## config.mk

```make
export PLATFORM = asap7
export DESIGN_NAME = usb_rx_packet_reader
export DESIGN_NICKNAME = d
export VERILOG_FILES = /design/src/rtl/usb_rx_packet_reader.sv
export SDC_FILE = /design/constraint.sdc
export NUM_CORES = 1
export LEC_CHECK = 0
export BUFFER_PORTS_ARGS = -buffer_cell BUFx3_ASAP7_75t_R
export CORE_MARGIN = 1
export CORE_UTILIZATION = 56
export CORNER = WC
export DETAILED_ROUTE_END_ITERATION = 10
export HOLD_SLACK_MARGIN = 15.0
export PLACE_DENSITY = 0.88
export SLEW_MARGIN = 5
export SYNTH_ARGS = -nofsm -noshare
export SYNTH_HDL_FRONTEND = slang
export SYNTH_SLANG_ARGS = --single-unit
export TNS_END_PERCENT = 1
```

## constraint.sdc

```tcl
# times in ps, capacitances in fF
create_clock -name clk -period 570 [get_ports clk]
set_clock_uncertainty 15 [all_clocks]
set_input_delay 28.5 -clock clk [delete_from_list [all_inputs] [get_ports clk]]
set_output_delay 28.5 -clock clk [all_outputs]
set_load 1 [all_outputs]
```

## src/rtl/usb_rx_packet_reader.sv

```systemverilog
// usb_rx_packet_reader
// Consumes bytes from the USB receiver's show-ahead RX FIFO. It validates and
// classifies the PID byte and streams payload bytes (data + CRC16) downstream
// over a valid/ready handshake, marking the final byte. It also reports PID,
// length and bus errors while draining the rest of a bad packet.
//
// Ports:
//   clk, rst              clock, synchronous active-high reset
//   r_data, empty         FIFO head byte (valid when empty=0) and empty flag
//   rcving, r_error       receiver mid-packet flag and receiver error level
//   r_enable              FIFO pop (combinational, never high when empty=1)
//   pid, pid_valid        last accepted PID and its one-cycle update pulse
//   out_data/valid/ready  payload byte stream; out_last marks the final byte
//   byte_count            payload bytes popped in the current packet
//   pkt_done, pkt_err     one-cycle end-of-packet pulses (clean / error)
//   err_code              01 PID check, 10 length, 11 bus error (held)
module usb_rx_packet_reader #(
    parameter int MAX_BYTES = 66
) (
    input  logic       clk,
    input  logic       rst,
    input  logic [7:0] r_data,
    input  logic       empty,
    input  logic       rcving,
    input  logic       r_error,
    output logic       r_enable,
    output logic [3:0] pid,
    output logic       pid_valid,
    output logic [7:0] out_data,
    output logic       out_valid,
    input  logic       out_ready,
    output logic       out_last,
    output logic [6:0] byte_count,
    output logic       pkt_done,
    output logic       pkt_err,
    output logic [1:0] err_code
);

    typedef enum logic [1:0] {
        IDLE    = 2'd0,
        PAYLOAD = 2'd1,
        HSHAKE  = 2'd2,
        DRAIN   = 2'd3
    } state_t;

    localparam logic [6:0] MAX_COUNT = 7'(MAX_BYTES);

    // Upper nibble of a PID byte must be the ones-complement of the lower one.
    function automatic logic pid_check_ok(input logic [7:0] b);
        return (b[7:4] == ~b[3:0]);
    endfunction

    // ACK, NAK and STALL carry no payload.
    function automatic logic pid_is_handshake(input logic [3:0] p);
        return (p == 4'h2) || (p == 4'hA) || (p == 4'hE);
    endfunction

    state_t      state_r;
    logic        hold_v_r;
    logic [7:0]  out_data_r;
    logic [3:0]  pid_r;
    logic        pid_valid_r;
    logic [6:0]  byte_count_r;
    logic        pkt_done_r;
    logic        pkt_err_r;
    logic [1:0]  err_code_r;

    logic        eop_s;
    logic        out_valid_s;
    logic        out_last_s;
    logic        accept_s;
    logic        want_pop_s;
    logic        len_full_s;
    logic        r_enable_s;

    // Output handshake, pop request and end-of-packet detection.
    always_comb begin
        eop_s       = ~rcving & empty;
        out_valid_s = 1'b0;
        out_last_s  = 1'b0;
        // A bus error suppresses the held byte in the same cycle.
        if ((state_r == PAYLOAD) && !r_error) begin
            out_valid_s = hold_v_r & (~empty | eop_s);
            out_last_s  = hold_v_r & eop_s;
        end else begin
            out_valid_s = 1'b0;
            out_last_s  = 1'b0;
        end
        accept_s   = out_valid_s & out_ready;
        want_pop_s = ~empty & (~hold_v_r | accept_s);
        len_full_s = (byte_count_r >= MAX_COUNT);
        case (state_r)
            IDLE:    r_enable_s = ~empty;
            PAYLOAD: r_enable_s = want_pop_s & ~len_full_s & ~r_error;
            HSHAKE:  r_enable_s = 1'b0;
            DRAIN:   r_enable_s = ~empty;
            default: r_enable_s = 1'b0;
        endcase
    end

    // Packet state machine, hold register and status pulses.
    always_ff @(posedge clk) begin
        if (rst) begin
            state_r      <= IDLE;
            hold_v_r     <= 1'b0;
            out_data_r   <= 8'h00;
            pid_r        <= 4'h0;
            pid_valid_r  <= 1'b0;
            byte_count_r <= 7'd0;
            pkt_done_r   <= 1'b0;
            pkt_err_r    <= 1'b0;
            err_code_r   <= 2'b00;
        end else begin
            pid_valid_r <= 1'b0;
            pkt_done_r  <= 1'b0;
            pkt_err_r   <= 1'b0;
            case (state_r)
                IDLE: begin
                    if (!empty) begin
                        if (r_error) begin
                            // Byte arriving under a bus error is discarded silently.
                            state_r <= DRAIN;
                        end else if (!pid_check_ok(r_data)) begin
                            pkt_err_r  <= 1'b1;
                            err_code_r <= 2'b01;
                            state_r    <= DRAIN;
                        end else begin
                            pid_r        <= r_data[3:0];
                            pid_valid_r  <= 1'b1;
                            byte_count_r <= 7'd0;
                            hold_v_r     <= 1'b0;
                            state_r      <= pid_is_handshake(r_data[3:0]) ? HSHAKE : PAYLOAD;
                        end
                    end else begin
                        state_r <= IDLE;
                    end
                end
                PAYLOAD: begin
                    if (r_error) begin
                        pkt_err_r  <= 1'b1;
                        err_code_r <= 2'b11;
                        hold_v_r   <= 1'b0;
                        state_r    <= DRAIN;
                    end else if (accept_s && out_last_s) begin
                        pkt_done_r <= 1'b1;
                        hold_v_r   <= 1'b0;
                        state_r    <= IDLE;
                    end else if (eop_s && !hold_v_r) begin
                        // Zero-byte payload, or final byte already delivered.
                        pkt_done_r <= 1'b1;
                        state_r    <= IDLE;
                    end else if (want_pop_s && len_full_s) begin
                        pkt_err_r  <= 1'b1;
                        err_code_r <= 2'b10;
                        hold_v_r   <= 1'b0;
                        state_r    <= DRAIN;
                    end else if (want_pop_s) begin
                        // Pop and hand-off may coincide: full one-byte-per-cycle rate.
                        out_data_r   <= r_data;
                        hold_v_r     <= 1'b1;
                        byte_count_r <= byte_count_r + 7'd1;
                    end else if (accept_s) begin
                        hold_v_r <= 1'b0;
                    end else begin
                        hold_v_r <= hold_v_r;
                    end
                end
                HSHAKE: begin
                    if (r_error) begin
                        pkt_err_r  <= 1'b1;
                        err_code_r <= 2'b11;
                        state_r    <= DRAIN;
                    end else if (eop_s) begin
                        pkt_done_r <= 1'b1;
                        state_r    <= IDLE;
                    end else if (!empty) begin
                        pkt_err_r  <= 1'b1;
                        err_code_r <= 2'b10;
                        state_r    <= DRAIN;
                    end else begin
                        state_r <= HSHAKE;
                    end
                end
                DRAIN: begin
                    if (eop_s && !r_error) begin
                        state_r <= IDLE;
                    end else begin
                        state_r <= DRAIN;
                    end
                end
                default: begin
                    state_r  <= IDLE;
                    hold_v_r <= 1'b0;
                end
            endcase
        end
    end

    assign r_enable   = r_enable_s & ~rst;
    assign pid        = pid_r;
    assign pid_valid  = pid_valid_r;
    assign out_data   = out_data_r;
    assign out_valid  = out_valid_s;
    assign out_last   = out_last_s;
    assign byte_count = byte_count_r;
    assign pkt_done   = pkt_done_r;
    assign pkt_err    = pkt_err_r;
    assign err_code   = err_code_r;

endmodule

```

==> impl_metrics.toml <==
[synth]
synth_top_cell_by_area = "DFFHQNx1"
avgSynthCellArea_um2 = 0.120
synth.net_count = 247
dominant_synthesized_flop_cell = "DFFHQNx1"
ys_ff_latch = 27
async_reset_ff_frac = 0
post_synth_instance_area_um2 = 28.0
synth_largest_type_area_fraction = 0.282
synth_top_cells_by_area = "DFFHQNx1, OA211x2, BUFx6f"
most_instantiated_library_cell_after_synthesis = "INVx1"
post_synth_inst_count = 233
seq_area_frac_synth = 0.282
number_of_warning_messages_in_the_yosys_log = 1
synth_commonest_cells = "INVx1, DFFHQNx1, OA211x2"
netlist-cell-type-count = 29

[worst_setup_path]
arrival_ps = 492
critical_path.startpoint_type = "flip-flop"
end_kind = "primary output"
cp_cell_sequence = "AND5x1, NOR2x1, OR3x2, OA21x2, NOR2x1, BUFx3"
critical_path_cell_with_the_highest_stage_delay = "DFFHQNx1"
worst-endpoint-required_ps = 527
reg2reg_slack_ps = 92
critPathMostFrequentCell = "NOR2x1"
max_stage_delay_ps = 115
max_fo_critical_path = 12
worst-setup-path-type = "reg2out"

[place]
globalplace.congestion = 0.543
portBuffers = 40
dp_hpwl_um = 402

[detailed_routing]
postRouteAntennaNets = 0
drt_pass1_iterations = 4
drt-vias-per-instance = 6.71
number_of_design_rule_violations_left_after_detail_routing = 0
route.detailed.wl_per_inst_um = 1.74
drt_iter0_markers = 51
total_via_count_in_the_routed_design = 2282
wl_um = 591

[power]
power_per_cell_area_mw_per_mm2 = 3440
power.ir.vdd_worst_mv = 1.16
post-layout-total-power_w = 0.000114
pleak_nw = 455

[final_layout]
synthToLayoutAreaGrowth_pct = 18.5
drive_above_1_share = 0.476
num_antenna_cells = 0
finish.net_count = 305

[floorplan]
floorplan.initialDensity = 0.590
num_io_pins = 41
die_width_um = 9.07
die_height_um = 9.07
core.rowCount = 25
core_area_um2 = 47.4
dieArea_um2 = 82.2

[global_route]
grt_pass1_wl_um = 888
global_route.overflow_total = 0
track_usage = 0.0863
grt_max_degree = 20
number_of_global_route_vias_before_repair = 1986

[clocking]
cts_sinks = 27
tritoncts.num_buffers = 3
root_buf_cell = "BUFx2"
clock_insertion_delay_at_the_later_pin_of_the_skew_report_ps = 80
cts_tree = "built"
max_clock_buf_depth = 2
h-tree-depth = 1
clock_pin_slew_of_the_registers_on_the_worst_case_setup_and_hold_paths_ps = 80

[job]
max_cap_violations = 0

[timing]
max_freq_ghz = 1.87
worst_slew_slack_as_a_fraction_of_its_limit = 0.602
grt_setup_unrepaired = "false"
setup_total_negative_slack_ps = 0
worst_slew_pin_slew_ps = 127
final-max-slew-violation-count = 0
report.final.hold_viol_count = 0
timing.final.setup_violations = 0
final_worst_path_period_need_ps = 536
post-route-period-util = 0.940

[run_status]
run_status = "finished, final reports clean"

[min_path]
hold_path_class = "in2reg"
## routing by layer
layer | track usage | wire length [µm] | share of wire | up-vias
M1 | - | - | - | 902
M2 | 0.194 | 215 | 0.36 | 1179
M3 | 0.165 | 276 | 0.47 | 164
M4 | 0.0248 | 68 | 0.12 | 37
M5 | 0.0363 | 30 | 0.051 | 0
M6 | 0 | 0 | 0 | 0
M7 | 0 | 0 | 0 | -
## cells in the final DEF, fill, tap and decap left out, drive strengths merged
cell type,instances
AOI211,1
OR5,2
OA211,21
AO221,2
AO21,10
XOR2,5
DFFHQN,27
OA21,6
BUF,81
XNOR2,4
AND3,11
AND2,13
OR2,4
OR4,4
OAI21,2
INV,37
AOI221,4
NOR2,7
OAI22,1
AOI21,6
OR3,11
NAND2,20
AND4,4
AO211,1
AO31,1
AND5,5
## logic make-up after synthesis
group | count (synthesis) | share of synthesized area
DFF | 27 | 0.282
buffers and inverters | 61 | 0.160
xor gates and xnor gates | 9 | 0.0516
AOI/OAI and AO/OA | 55 | 0.242
and+or+nand+nor | 81 | 0.265
## state kept, by name, summed over array words and instances (netlist names)
name,cells
byte_count,7
err_code,2
hold_v_r,1
out_data,8
pid,4
pid_valid,1
pkt_done,1
pkt_err,1
state_r,2
## critical path: cells and delay by family, from the launching register on
kind | cells | cell delay (ps)
AO/OA/AOI/OAI | 1 | 42
AND/OR/NAND/NOR | 4 | 228
flip-flops | 1 | 115
buffers and inverters | 1 | 27
## layout make-up
type / instances / area [µm²]
multi-input combinational: 145 / 15.6
fill: 239 / 14.2
sequential: 27 / 7.87
timing repair buffer: 78 / 6.27
inverter: 36 / 1.57
tap: 50 / 1.46
clock buffer: 3 / 0.219
clock inverter: 1 / 0.117
## what timing repair did
action	4_1_cts	5_1_grt
hold endpoints to repair	18	0
resized for setup	1	0
hold buffers	26	0
pin swaps	0	1
setup buffers	0	9
endpoints found under the setup margin	1	1
## report_power, final
part	internal (W)	switching (W)	leakage [nW]
Combinational	0.0000220	0.0000206	380
Sequential	0.0000487	0.00000210	70.1
Clock	0.00000548	0.0000145	4.95
Total	0.0000762	0.0000373	455
## metrics by stage
stage                     cell area [µm²]  hold slack, ps  setup WS [ps]  cells   util
after global placement               30.2            51.5           84.4    301  0.638
final                                33.1            21.6           34.0    340  0.699
after global routing                 33.1            17.4           22.8    340  0.699
after CTS                            32.5            19.6           10.2    331  0.686
after floorplan                      28.0            50.1            137    233      -
after detailed placement             30.2            53.3           79.4    301  0.638
## path summary, 6_finish.rpt
kind,end,cells past startpoint,from
setup / recovery,r_enable,6,byte_count[4]
hold / removal,pkt_done,5,rcving
setup reg to reg,byte_count[3],5,state_r[0]
hold reg to reg,err_code[1],2,err_code[1]
(Power assumes the default switching activity.)
